===== config.mk =====
export PLATFORM = ihp-sg13g2
export DESIGN_NAME = weight_load_sched_flat
export DESIGN_NICKNAME = d
export VERILOG_FILES = /design/src/rtl/weight_load_sched_if.sv /design/src/rtl/weight_load_sched.sv /design/src/flat_wrapper.sv
export SDC_FILE = /design/constraint.sdc
export NUM_CORES = 1
export LEC_CHECK = 0
export BUFFER_PORTS_ARGS = -buffer_cell sg13g2_buf_4
export CORE_MARGIN = 20
export CORE_UTILIZATION = 30
export CTS_CLUSTER_SIZE = 8
export DETAILED_ROUTE_END_ITERATION = 6
export PLACE_DENSITY_LB_ADDON = 0.1
export RECOVER_POWER = 25
export REMOVE_ABC_BUFFERS = 1
export SLEW_MARGIN = 10
export SYNTH_ARGS = -nofsm -noshare
export SYNTH_HDL_FRONTEND = slang
export SYNTH_SLANG_ARGS = --single-unit

===== constraint.sdc =====
create_clock -name clk -period 2.6 [get_ports clk]
set_clock_uncertainty 0.05 [all_clocks]
set_input_delay 0.26 -clock clk [delete_from_list [all_inputs] [get_ports clk]]
set_output_delay 0.26 -clock clk [all_outputs]
set_load 0.01 [all_outputs]

===== src/rtl/weight_load_sched_if.sv =====
// Weight stream handshake: one WEIGHT_WIDTH beat per cycle, lane 0 first, valid/ready.
`ifndef WEIGHT_WIDTH
`define WEIGHT_WIDTH 8
`endif

interface weight_load_sched_if #(
    parameter int WEIGHT_WIDTH = `WEIGHT_WIDTH
);
    logic                    wt_valid;
    logic [WEIGHT_WIDTH-1:0] wt_data;
    logic                    wt_ready;

    modport master (output wt_valid, output wt_data, input  wt_ready);
    modport slave  (input  wt_valid, input  wt_data, output wt_ready);
endinterface


===== src/rtl/weight_load_sched.sv =====
// Stages weight beats into a DIM_C-lane buffer and commits sets to w_out; first compute DIM_C+2 cycles after start.
// Stream backpressure: wt_ready drops while a full set waits for commit, and once every set has been fetched.
`ifndef DIM_C
`define DIM_C 4
`endif
`ifndef WEIGHT_WIDTH
`define WEIGHT_WIDTH 8
`endif

module weight_load_sched #(
    parameter int DIM_C        = `DIM_C,
    parameter int WEIGHT_WIDTH = `WEIGHT_WIDTH
) (
    input  logic                                 clk,
    input  logic                                 rst,
    input  logic                                 start,
    input  logic [15:0]                          num_tiles,
    input  logic [15:0]                          tile_len,
    weight_load_sched_if.slave                   wt,
    output logic [DIM_C-1:0][WEIGHT_WIDTH-1:0]   w_out,
    output logic                                 w_commit,
    output logic                                 compute_en,
    output logic                                 busy,
    output logic                                 done
);
    localparam int LW = (DIM_C > 1) ? $clog2(DIM_C) : 1;

    typedef enum logic [2:0] {S_IDLE, S_FILL, S_RUN, S_STALL, S_DONE} state_t;

    state_t state, state_nxt;
    logic [15:0] nt, tl;
    logic [15:0] lane_cnt, fetched, tiles_done, cyc_cnt;
    logic [DIM_C-1:0][WEIGHT_WIDTH-1:0] stage;
    logic stage_full;
    logic commit, last_cyc, final_tile, accept;

    // 17-bit compares so tl/nt near 16'hFFFF never wrap
    assign last_cyc   = ({1'b0, cyc_cnt} + 17'd1) == {1'b0, tl};
    assign final_tile = ({1'b0, tiles_done} + 17'd1) == {1'b0, nt};
    assign accept     = wt.wt_valid & wt.wt_ready;

    always_ff @(posedge clk) begin
        if (rst) state <= S_IDLE;
        else     state <= state_nxt;
    end

    always_comb begin
        state_nxt = state;
        commit    = 1'b0;
        case (state)
            S_IDLE: begin
                if (start) begin
                    if (num_tiles != 16'd0 && tile_len != 16'd0) state_nxt = S_FILL;
                    else                                         state_nxt = S_DONE;
                end
            end
            S_FILL, S_STALL: begin
                if (stage_full) begin
                    commit    = 1'b1;
                    state_nxt = S_RUN;
                end
            end
            S_RUN: begin
                if (last_cyc) begin
                    if (final_tile)      state_nxt = S_DONE;
                    else if (stage_full) commit    = 1'b1;
                    else                 state_nxt = S_STALL;
                end
            end
            S_DONE:  state_nxt = S_IDLE;
            default: state_nxt = S_IDLE;
        endcase
    end

    always_comb begin
        compute_en  = (state == S_RUN);
        busy        = (state != S_IDLE);
        done        = (state == S_DONE);
        wt.wt_ready = (state == S_FILL || state == S_RUN || state == S_STALL)
                      && !stage_full && (fetched < nt);
    end

    // accept needs !stage_full and commit needs stage_full, so they never collide
    always_ff @(posedge clk) begin
        if (rst) begin
            nt         <= '0;
            tl         <= '0;
            lane_cnt   <= '0;
            fetched    <= '0;
            tiles_done <= '0;
            cyc_cnt    <= '0;
            stage      <= '0;
            stage_full <= 1'b0;
            w_out      <= '0;
            w_commit   <= 1'b0;
        end else begin
            w_commit <= commit;
            if (state == S_IDLE && start) begin
                nt         <= num_tiles;
                tl         <= tile_len;
                lane_cnt   <= '0;
                fetched    <= '0;
                tiles_done <= '0;
                cyc_cnt    <= '0;
                stage_full <= 1'b0;
            end else begin
                if (accept) begin
                    stage[lane_cnt[LW-1:0]] <= wt.wt_data;
                    if (lane_cnt == 16'(DIM_C - 1)) begin
                        lane_cnt   <= '0;
                        stage_full <= 1'b1;
                        fetched    <= fetched + 16'd1;
                    end else begin
                        lane_cnt <= lane_cnt + 16'd1;
                    end
                end
                if (commit) begin
                    w_out      <= stage;
                    stage_full <= 1'b0;
                    cyc_cnt    <= '0;
                end else if (state == S_RUN) begin
                    cyc_cnt <= cyc_cnt + 16'd1;
                end
                if (state == S_RUN && last_cyc) tiles_done <= tiles_done + 16'd1;
            end
        end
    end
endmodule


===== src/flat_wrapper.sv =====
// flat-port wrapper written by rule: the top's interface ports become plain ports
module weight_load_sched_flat 
#(
    parameter int DIM_C        = `DIM_C,
    parameter int WEIGHT_WIDTH = `WEIGHT_WIDTH
)
  (clk, rst, start, num_tiles, tile_len, w_out, w_commit, compute_en, busy, done, wt_wt_valid, wt_wt_data, wt_wt_ready);
  weight_load_sched_if #(.WEIGHT_WIDTH(WEIGHT_WIDTH)) wt_i ();
  input  logic clk;
  input  logic rst;
  input  logic start;
  input  logic [15:0] num_tiles;
  input  logic [15:0] tile_len;
  output logic [DIM_C-1:0][WEIGHT_WIDTH-1:0] w_out;
  output logic w_commit;
  output logic compute_en;
  output logic busy;
  output logic done;
  input wire logic [$bits(wt_i.wt_valid)-1:0] wt_wt_valid;
  input wire logic [$bits(wt_i.wt_data)-1:0] wt_wt_data;
  output wire logic [$bits(wt_i.wt_ready)-1:0] wt_wt_ready;
  assign wt_i.wt_valid = wt_wt_valid;
  assign wt_i.wt_data = wt_wt_data;
  assign wt_wt_ready = wt_i.wt_ready;
  weight_load_sched #(.DIM_C(DIM_C), .WEIGHT_WIDTH(WEIGHT_WIDTH)) u_core (.clk(clk), .rst(rst), .start(start), .num_tiles(num_tiles), .tile_len(tile_len), .wt(wt_i), .w_out(w_out), .w_commit(w_commit), .compute_en(compute_en), .busy(busy), .done(done));
endmodule

==> run_results.csv, run 1 <==
group,metric,value,unit
cells_and_area,drive_gt1_share,9.64,%
global_routing,grt_pass1_vias,7847,
power_and_ir_drop,peakVddDrop,12300,uV
critical_path,cp.arrival,2.53,ns
global_routing,antenna_found_initial,0,
critical_path,critical_path_class,"flip-flop to flip-flop",
power_and_ir_drop,p_total,6.52,mW
die,rows,62,
global_routing,track_usage,5.62,%
clocking,path_clk_slew,0.03,ns
cells_and_area,fill_cells,3572,
logic_synthesis,synth_top_area_cell,"dfrbpq_1",
clocking,cts_tree,"done",
logic_synthesis,synth.top_cell.area_share,47.4,%
timing,drv_fanout,1,
detailed_routing,metal4WireLength,179,um
die,die_area,0.0775,mm2
timing,max_slew_margin,75.8,%
global_routing,overflow,0,
timing,worst_pin_slew,0.607,ns
min_path,hold_path_class,"input port to flip-flop",
power_and_ir_drop,p_leak,2270,nW
global_routing,grt_max_degree,17,
detailed_routing,wl_metal2,17900,um
logic_synthesis,synth_cells,1047,
timing,finalCritPeriodShare,89.8,%
critical_path,path_max_fanout,8,
placed_design,gp_congestion,0.495,
timing,finalHoldViolCount,0,
status,outcome,"finished with violations",
status,violations,"max-fanout violations",
clocking,numCtsBuffers,49,
logic_synthesis,avgSynthCellArea,16.3,um2
critical_path,end_kind,"flip-flop",
detailed_routing,wl,32800,um
cells_and_area,syn_to_final_growth,22.7,%
timing,worst_slack,0.265,ns
critical_path,cp_slowest_cell,"dfrbpq_1",
clocking,clkLatencyLatePin,0.38,ns
timing,rsz0062_at_grt,"no",
cells_and_area,nets,1410,
timing,fin_crit,2.33,ns
die,start_util,30.6,%
logic_synthesis,yosys_warnings,1,
logic_synthesis,netlist_area,0.0171,mm2
die,fp.dieH,278,um
clocking,clock-sinks,165,
global_routing,grt_pass1_wl,51100,um
logic_synthesis,seq_area_frac_synth,47.4,%
detailed_routing,routedWlPerCell,24.0,um
logic_synthesis,yosys_register_bits,165,
critical_path,max_stage_delay,0.24,ns
clocking,cts_resized,0,
placed_design,portBuffers,80,
placed_design,dp_slack,0.115,ns
detailed_routing,ant_nets,0,
placed_design,hpwl,25000,um
die,io_pins,81,
timing,final.setup.tns,0,ns
detailed_routing,firstDrtPassIters,4,
timing,finalSetupViolations,0,
cells_and_area,diodes,0,
detailed_routing,wl_metal3,14700,um
power_and_ir_drop,p_per_area,311,mW/mm2
timing,drv_slew,0,
clocking,htree_levels,5,
die,n_tap_cell,0,
timing,max_freq,428,MHz
timing,timing.hold.ws,0.0177,ns
critical_path,setup.worst_path.start_class,"flip-flop",
die,dieWidth,278,um
detailed_routing,drc,0,
critical_path,path_cells,"nand4_1, buf_1, nor3_1, mux2_1, nand3_1, or4_1, o21ai_1, o21ai_1, buf_8, buf_2, buf_1, nand2b_1, a21oi_1",
clocking,cts.root.buffer_cell,"buf_8",
detailed_routing,vias,7325,
die,core_area,0.0558,mm2
detailed_routing,drt_iter0_drc,222,
logic_synthesis,synthTopCellsByArea,"dfrbpq_1 (47%), nand2_1 (6.2%), xnor2_1 (4.7%)",
clocking,cts_max_path_buffers,3,
detailed_routing,viasPerCell,5.35,
critical_path,worstPathRequired,2.79,ns
job,drv_cap,0,
logic_synthesis,synth_cell_types,37,
final timing paths:
path,from,to,slack (ns),cells after the start
max,u_core.tiles_done[3],u_core.w_out[26],0.27,13
min,rst,u_core.stage[26],0.02,2
min reg2reg,u_core.stage[18],u_core.w_out[18],0.24,2
max reg2reg,u_core.tiles_done[3],u_core.w_out[26],0.27,13
power by group:
group,internal [mW],switching [mW]
clock network,1.83,0.873
logic,0.141,0.161
registers,3.48,0.0275
synthesized netlist by cell type (all sizes together):
cell type and number:
a21o 3, buf 87, and4 4, or4 3
nand2 147, and2 21, inv 30, xnor2 55
or3 3, o21ai 27, mux2 40, a21oi 84
a221oi 6, xor2 26, nand3 31, tiehi 1
nor3 30, dfrbpq 165, a22oi 5, nor4 31
or2 12, nand4 26, nand3b 4, and3 6
nor2 91, nor2b 49, nand2b 60
kinds of logic (layout without fill, tap and decap cells):
group	Yosys count	count (layout)	synth area share, %
buf+inv	117	275	7.19
mux	40	40	4.26
flops	165	165	47.4
compound gates	125	125	6.99
xor+xnor	81	81	6.89
other cells	1	165	0.0426
simple gates	518	518	27.2
state kept, by name, summed over array words and instances, names as in the netlist:
register           cells
u_core.stage          32
u_core.nt             16
u_core.stage_full      1
u_core.lane_cnt       16
u_core.state           3
u_core.tiles_done     16
u_core.w_out          32
u_core.cyc_cnt        16
u_core.tl             16
u_core.w_commit        1
u_core.fetched        16
worst max-delay path, delay by kind of cell, from the launching register on:
| family | cells | cell delay (ns) |
|---|---|---|
| and+or+nand+nor | 5 | 0.81 |
| buffers and inverters | 4 | 0.60 |
| AOI/OAI and AO/OA | 3 | 0.36 |
| DFF | 1 | 0.24 |
| muxes | 1 | 0.14 |
final cells by class:
| cell class | count | area [um2] | area share [%] |
|---|---|---|---|
| clock buffers | 49 | 1500 | 7.19 |
| clock inverters | 5 | 27.2 | 0.130 |
| inverters | 30 | 163 | 0.780 |
| multi-input cells | 764 | 7740 | 37.0 |
| flip-flops and latches | 165 | 8080 | 38.6 |
| tie cells | 165 | 1200 | 5.72 |
| repair buffers | 191 | 2220 | 10.6 |
metal layers:
layer / track usage [%] / share of wire [%]
Metal2: 13.4 / 55
Metal5: 0 / 0.073
Metal3: 9.46 / 45
Metal4: 0.0223 / 0.55
what timing repair did:
action                                  in CTS  in global routing
setup buffers                                0                  3
endpoints found under the setup margin       0                 51
hold endpoints to repair                    28                  7
hold buffers                                28                  7
cells in the final DEF (no fill, tap or decap), types with 31 or more instances in the layout:
master	count
nor2_1	76
dfrbpq_1	165
tiehi	165
a21oi_1	83
mux2_1	40
buf_4	47
xnor2_1	55
inv_1	35
nand2b_1	60
nor2b_1	48
nand3_1	31
nand2_1	146
dlygate4sd3_1	35
buf_8	35
buf_1	86
stage by stage:
| stage | std cells | util (%) | area, um2 |
|---|---|---|---|
| global route | 1369 | 37.5 | 20900 |
| CTS | 1359 | 37.4 | 20900 |
| detailed placement | 1277 | 33.9 | 18900 |
| floorplan | 1124 | - | 17200 |
| global placement | 1277 | 33.9 | 18900 |
| finish | 1369 | 37.5 | 20900 |
(Power assumes the default switching activity.)
==> run 2, diff against run 1 <==
--- a/config.mk
+++ b/config.mk
@@ -10,7 +10,6 @@
 export CORE_UTILIZATION = 30
 export CTS_CLUSTER_SIZE = 8
 export DETAILED_ROUTE_END_ITERATION = 6
-export PLACE_DENSITY_LB_ADDON = 0.1
 export RECOVER_POWER = 25
 export REMOVE_ABC_BUFFERS = 1
 export SLEW_MARGIN = 10
==> run_results.csv, run 2 (synthesis results as in run 1) <==
group,metric,value,unit
status,outcome,"finished with violations",
status,violations,"max-fanout violations",
global_routing,antenna_found_initial,0,
global_routing,track_usage,5.53,%
detailed_routing,drc,0,
detailed_routing,vias,7431,
timing,fin_crit,2.36,ns
min_path,holdPathEnd,"u_core.nt[0]",
critical_path,worstPathRequired,2.80,ns
power_and_ir_drop,p_leak,2280,nW
timing,drv_fanout,1,
detailed_routing,firstDrtPassIters,4,
clocking,cts_tree,"done",
clocking,htree_levels,5,
clocking,path_clk_slew,0.03,ns
placed_design,dp_cells,1280,
critical_path,reg2reg_from,"u_core.cyc_cnt[0]",
timing,drv_slew,0,
die,dieWidth,278,um
timing,rsz0062_at_grt,"no",
cells_and_area,register_area,0.00808,mm2
cells_and_area,syn_to_final_growth,22.0,%
cells_and_area,instances_no_fill,1367,
die,io_pins,81,
cells_and_area,stdcell_area,0.0208,mm2
global_routing,grt_pass1_vias,7794,
timing,finalCritPeriodShare,90.8,%
placed_design,gp_congestion,0.482,
min_path,hold_path_class,"input port to flip-flop",
power_and_ir_drop,peakVddDrop,4370,uV
power_and_ir_drop,p_total,6.50,mW
cells_and_area,fill_cells,3560,
timing,worst_pin_slew,0.383,ns
min_path,holdPathStages,3,
die,fp.dieH,278,um
detailed_routing,wl,32000,um
cells_and_area,diodes,0,
critical_path,reg2reg_depth,13,
job,drv_cap,0,
clocking,clkLatencyLatePin,0.38,ns
placed_design,hpwl,24300,um
detailed_routing,viasPerCell,5.44,
critical_path,rrSetupSlack,0.24,ns
global_routing,overflow,0,
cells_and_area,multiInputGateArea,0.00774,mm2
critical_path,setup.worst_path.start_class,"flip-flop",
clocking,numCtsBuffers,49,
critical_path,rr_endpoint,"u_core.w_out[16]",
clocking,cts_max_path_buffers,3,
die,core_area,0.0558,mm2
timing,final.setup.tns,0,ns
timing,finalHoldViolCount,0,
power_and_ir_drop,p_per_area,312,mW/mm2
placed_design,portBuffers,80,
cells_and_area,drive_gt1_share,9.51,%
global_routing,grt_max_degree,17,
placed_design,dp_slack,0.251,ns
cells_and_area,nets,1408,
timing,max_slew_margin,84.7,%
cells_and_area,top_regs,"u_core.stage: 32 flops, u_core.w_out: 32 flops",
detailed_routing,drt_iter0_drc,353,
min_path,min_from,"num_tiles[0]",
critical_path,path_max_fanout,8,
clocking,clock-sinks,165,
placed_design,place_area,0.0189,mm2
critical_path,cp.arrival,2.56,ns
timing,worst_slack,0.239,ns
clocking,cts.root.buffer_cell,"buf_8",
detailed_routing,routedWlPerCell,23.4,um
critical_path,critical_path_class,"flip-flop to flip-flop",
cells_and_area,layout_common_cells,"dfrbpq_1 (165), tiehi (165), nand2_1 (146)",
timing,finalSetupViolations,0,
die,start_util,30.6,%
critical_path,end_kind,"flip-flop",
die,rows,62,
die,n_tap_cell,0,
timing,max_freq,423,MHz
global_routing,grt_pass1_wl,50600,um
die,die_area,0.0775,mm2
detailed_routing,ant_nets,0,
## run 2: changes by cell type in the layout (fill, tap and decap cells not counted), sizes merged
cell | previous run | this run
dlygate4sd3 | 35 | 31
dlygate4sd2 | 19 | 13
buf | 186 | 194
## run 2: layout make-up
class	instances	share of cell area, %
flip-flops and latches	165	38.8
multi-input cells	764	37.2
repair buffers	189	10.1
clock buffers	49	7.23
tie cells	165	5.75
inverters	30	0.785
clock inverters	5	0.131
## run 2: where the power goes
part | internal (mW) | switching, mW
Sequential | 3.48 | 0.0281
Clock | 1.83 | 0.856
Combinational | 0.138 | 0.162
## run 2: per-stage QoR
stage,util (%),hold WS (ns)
after floorplan,-,0.216
after global placement,33.9,0.234
after detailed placement,33.9,0.238
after CTS,37.5,0.00125
after global routing,37.3,0.000654
final,37.3,0.0275
## run 2: worst max-delay path by stage
stage	start	end	slack [ns]	cells after the start
2_1_floorplan	u_core.tiles_done[5]	u_core.cyc_cnt[0]	-0.80	9
6_report	u_core.cyc_cnt[0]	u_core.w_out[16]	0.24	13
5_1_grt	u_core.cyc_cnt[0]	u_core.w_out[9]	0.008	12
4_1_cts	u_core.cyc_cnt[5]	u_core.w_out[9]	0.24	13
3_5_place_dp	u_core.cyc_cnt[5]	u_core.w_out[9]	0.25	13
3_3_place_gp	u_core.cyc_cnt[5]	u_core.w_out[16]	0.26	13
## run 2: repair_timing
item                       in CTS  in global routing
hold endpoints to repair       30                  1
setup endpoints to repair       0                  1
gates resized for setup         0                  1
hold buffers                   30                  1
setup buffers                   0                  2
## run 2: worst max-delay path, stage by stage (launching register included)
cell,delay [ns]
dfrbpq_1,0.26
nand4_1,0.29
buf_1,0.15
nor3_1,0.11
xnor2_1,0.16
nand2_1,0.08
nor4_1,0.17
nand3_1,0.18
o21ai_1,0.18
buf_4,0.17
buf_4,0.12
buf_1,0.14
nand2b_1,0.10
a21oi_1,0.06
## run 2: per-layer routing
layer / track usage [%] / share of wire [%] / wire, um / vias to the layer above
Metal1: - / - / - / 4073
Metal2: 13.7 / 55 / 17500 / 3255
Metal3: 8.84 / 43 / 13900 / 103
Metal4: 0.0724 / 1.9 / 609 / 0
Metal5: 0 / 0 / 0 / -
==> run 3, diff against run 2 <==
--- a/config.mk
+++ b/config.mk
@@ -6,12 +6,11 @@
 export NUM_CORES = 1
 export LEC_CHECK = 0
 export BUFFER_PORTS_ARGS = -buffer_cell sg13g2_buf_4
-export CORE_MARGIN = 20
+export CORE_MARGIN = 22
 export CORE_UTILIZATION = 30
 export CTS_CLUSTER_SIZE = 8
 export DETAILED_ROUTE_END_ITERATION = 6
 export RECOVER_POWER = 25
-export REMOVE_ABC_BUFFERS = 1
 export SLEW_MARGIN = 10
 export SYNTH_ARGS = -nofsm -noshare
 export SYNTH_HDL_FRONTEND = slang
==> run_results.csv, run 3 (synthesis results as in run 1) <==
group,metric,value,unit
status,outcome,"finished with violations",
status,violations,"max-fanout violations",
min_path,min_from,"tile_len[6]",
critical_path,reg2reg_depth,13,
die,core_area,0.0558,mm2
power_and_ir_drop,p_per_area,315,mW/mm2
timing,max_freq,415,MHz
critical_path,cp.arrival,2.60,ns
job,drv_cap,0,
min_path,hold_path_class,"input port to flip-flop",
die,start_util,30.6,%
clocking,path_clk_slew,0.03,ns
detailed_routing,drc,0,
die,dieWidth,282,um
cells_and_area,top_regs,"u_core.stage: 32 flops, u_core.w_out: 32 flops",
die,die_area,0.0798,mm2
timing,timing.hold.ws,0.0234,ns
cells_and_area,layout_common_cells,"dfrbpq_1 (165), tiehi (165), nand2_1 (146)",
detailed_routing,viasPerCell,5.54,
timing,rsz0062_at_grt,"no",
critical_path,path_max_fanout,8,
global_routing,grt_pass1_vias,7724,
timing,finalCritPeriodShare,92.7,%
die,io_pins,81,
critical_path,end_kind,"flip-flop",
timing,drv_slew,0,
placed_design,hpwl,24700,um
detailed_routing,wl,31600,um
timing,final.setup.tns,0,ns
timing,worst_pin_slew,0.432,ns
min_path,holdPathEnd,"u_core.tl[6]",
clocking,cts.root.buffer_cell,"buf_8",
cells_and_area,diodes,0,
detailed_routing,vias,7445,
clocking,cts_tree,"done",
power_and_ir_drop,p_leak,2310,nW
die,n_tap_cell,0,
timing,drv_fanout,1,
critical_path,setup.worst_path.start_class,"flip-flop",
clocking,cts_max_path_buffers,3,
detailed_routing,routedWlPerCell,23.5,um
min_path,holdPathStages,3,
detailed_routing,drt_iter0_drc,298,
critical_path,rrSetupSlack,0.19,ns
detailed_routing,ant_nets,0,
power_and_ir_drop,peakVddDrop,10500,uV
timing,finalSetupViolations,0,
clocking,numCtsBuffers,49,
global_routing,grt_pass1_wl,50100,um
detailed_routing,firstDrtPassIters,5,
timing,fin_crit,2.41,ns
placed_design,place_area,0.0188,mm2
global_routing,antenna_found_initial,0,
critical_path,rr_endpoint,"u_core.w_out[5]",
cells_and_area,syn_to_final_growth,20.3,%
global_routing,track_usage,5.27,%
die,fp.dieH,282,um
clocking,clkLatencyLatePin,0.37,ns
global_routing,grt_max_degree,17,
cells_and_area,stdcell_area,0.0205,mm2
die,rows,62,
clocking,clock-sinks,165,
power_and_ir_drop,p_total,6.47,mW
clocking,htree_levels,5,
cells_and_area,drive_gt1_share,9.98,%
cells_and_area,nets,1384,
critical_path,worstPathRequired,2.78,ns
critical_path,reg2reg_from,"u_core.tiles_done[6]",
timing,finalHoldViolCount,0,
timing,max_slew_margin,82.8,%
critical_path,critical_path_class,"flip-flop to flip-flop",
global_routing,overflow,0,
placed_design,portBuffers,80,
placed_design,gp_congestion,0.521,
-- run 3: cell count changes in the layout (fill, tap and decap cells not counted) --
cell           delta
dlygate4sd3_1    -13
buf_2             +4
buf_4             -2
dlygate4sd2_1     -2
buf_1            -12
buf_8             +1
nor4_1            -1
nor4_2            +1
-- run 3: worst max path at each step --
stage,slack [ns],endpoint,startpoint,depth (start not counted)
4_1_cts,0.11,u_core.w_out[30],u_core.cyc_cnt[5],14
2_1_floorplan,0.68,u_core.cyc_cnt[5],u_core.tiles_done[5],14
5_1_grt,0.01,u_core.w_out[5],u_core.tiles_done[3],13
3_5_place_dp,0.15,u_core.w_out[25],u_core.cyc_cnt[5],14
6_report,0.19,u_core.w_out[5],u_core.tiles_done[6],13
3_3_place_gp,0.20,u_core.w_out[30],u_core.cyc_cnt[5],14
-- run 3: repair_timing --
| item | CTS | global route |
|---|---|---|
| setup buffers | 0 | 1 |
| endpoints found under the setup margin | 0 | 19 |
| gates resized for setup | 0 | 1 |
| hold buffers | 16 | 2 |
| endpoints found under the hold margin | 16 | 2 |
-- run 3: cell type report --
class                           instances  area [um2]
Fill cell                            3522       35300
Sequential cell                       165        8080
Multi-Input combinational cell        764        7750
Timing Repair Buffer                  165        1800
Clock buffer                           49        1500
Tie cell                              165        1200
Inverter                               30         163
Clock inverter                          5        27.2
-- run 3: critical path, cell delays in order (launching register included) --
cell      delay [ns]
dfrbpq_1        0.23
nand4_1         0.20
buf_1           0.22
nor3_1          0.18
mux2_1          0.15
nand3_1         0.09
or4_1           0.24
o21ai_1         0.13
o21ai_1         0.15
buf_8           0.12
buf_1           0.12
buf_1           0.16
nand2b_1        0.13
a21oi_1         0.10
-- run 3: per-layer routing --
layer / vias to the layer above / GRT usage [%] / wire [um]
Metal1: 4036 / - / -
Metal2: 3265 / 12.9 / 16800
Metal3: 144 / 8.58 / 14100
Metal4: 0 / 0 / 736
Metal5: - / 0 / 0
-- run 3: power by group --
| group | total, mW | internal [mW] | switching [mW] |
|---|---|---|---|
| sequential | 3.51 | 3.48 | 0.0263 |
| clock | 2.68 | 1.83 | 0.847 |
| combinational | 0.286 | 0.127 | 0.159 |
| total | 6.47 | 5.44 | 1.03 |
-- run 3: per-stage QoR --
step | worst slack (ns) | cells | utilization [%]
3_3_place_gp | 0.203 | 1270 | 33.8
3_5_place_dp | 0.148 | 1270 | 33.8
6_report | 0.189 | 1343 | 36.8
5_1_grt | 0.0132 | 1343 | 36.8
2_1_floorplan | 0.680 | 1211 | -
4_1_cts | 0.113 | 1340 | 37.0
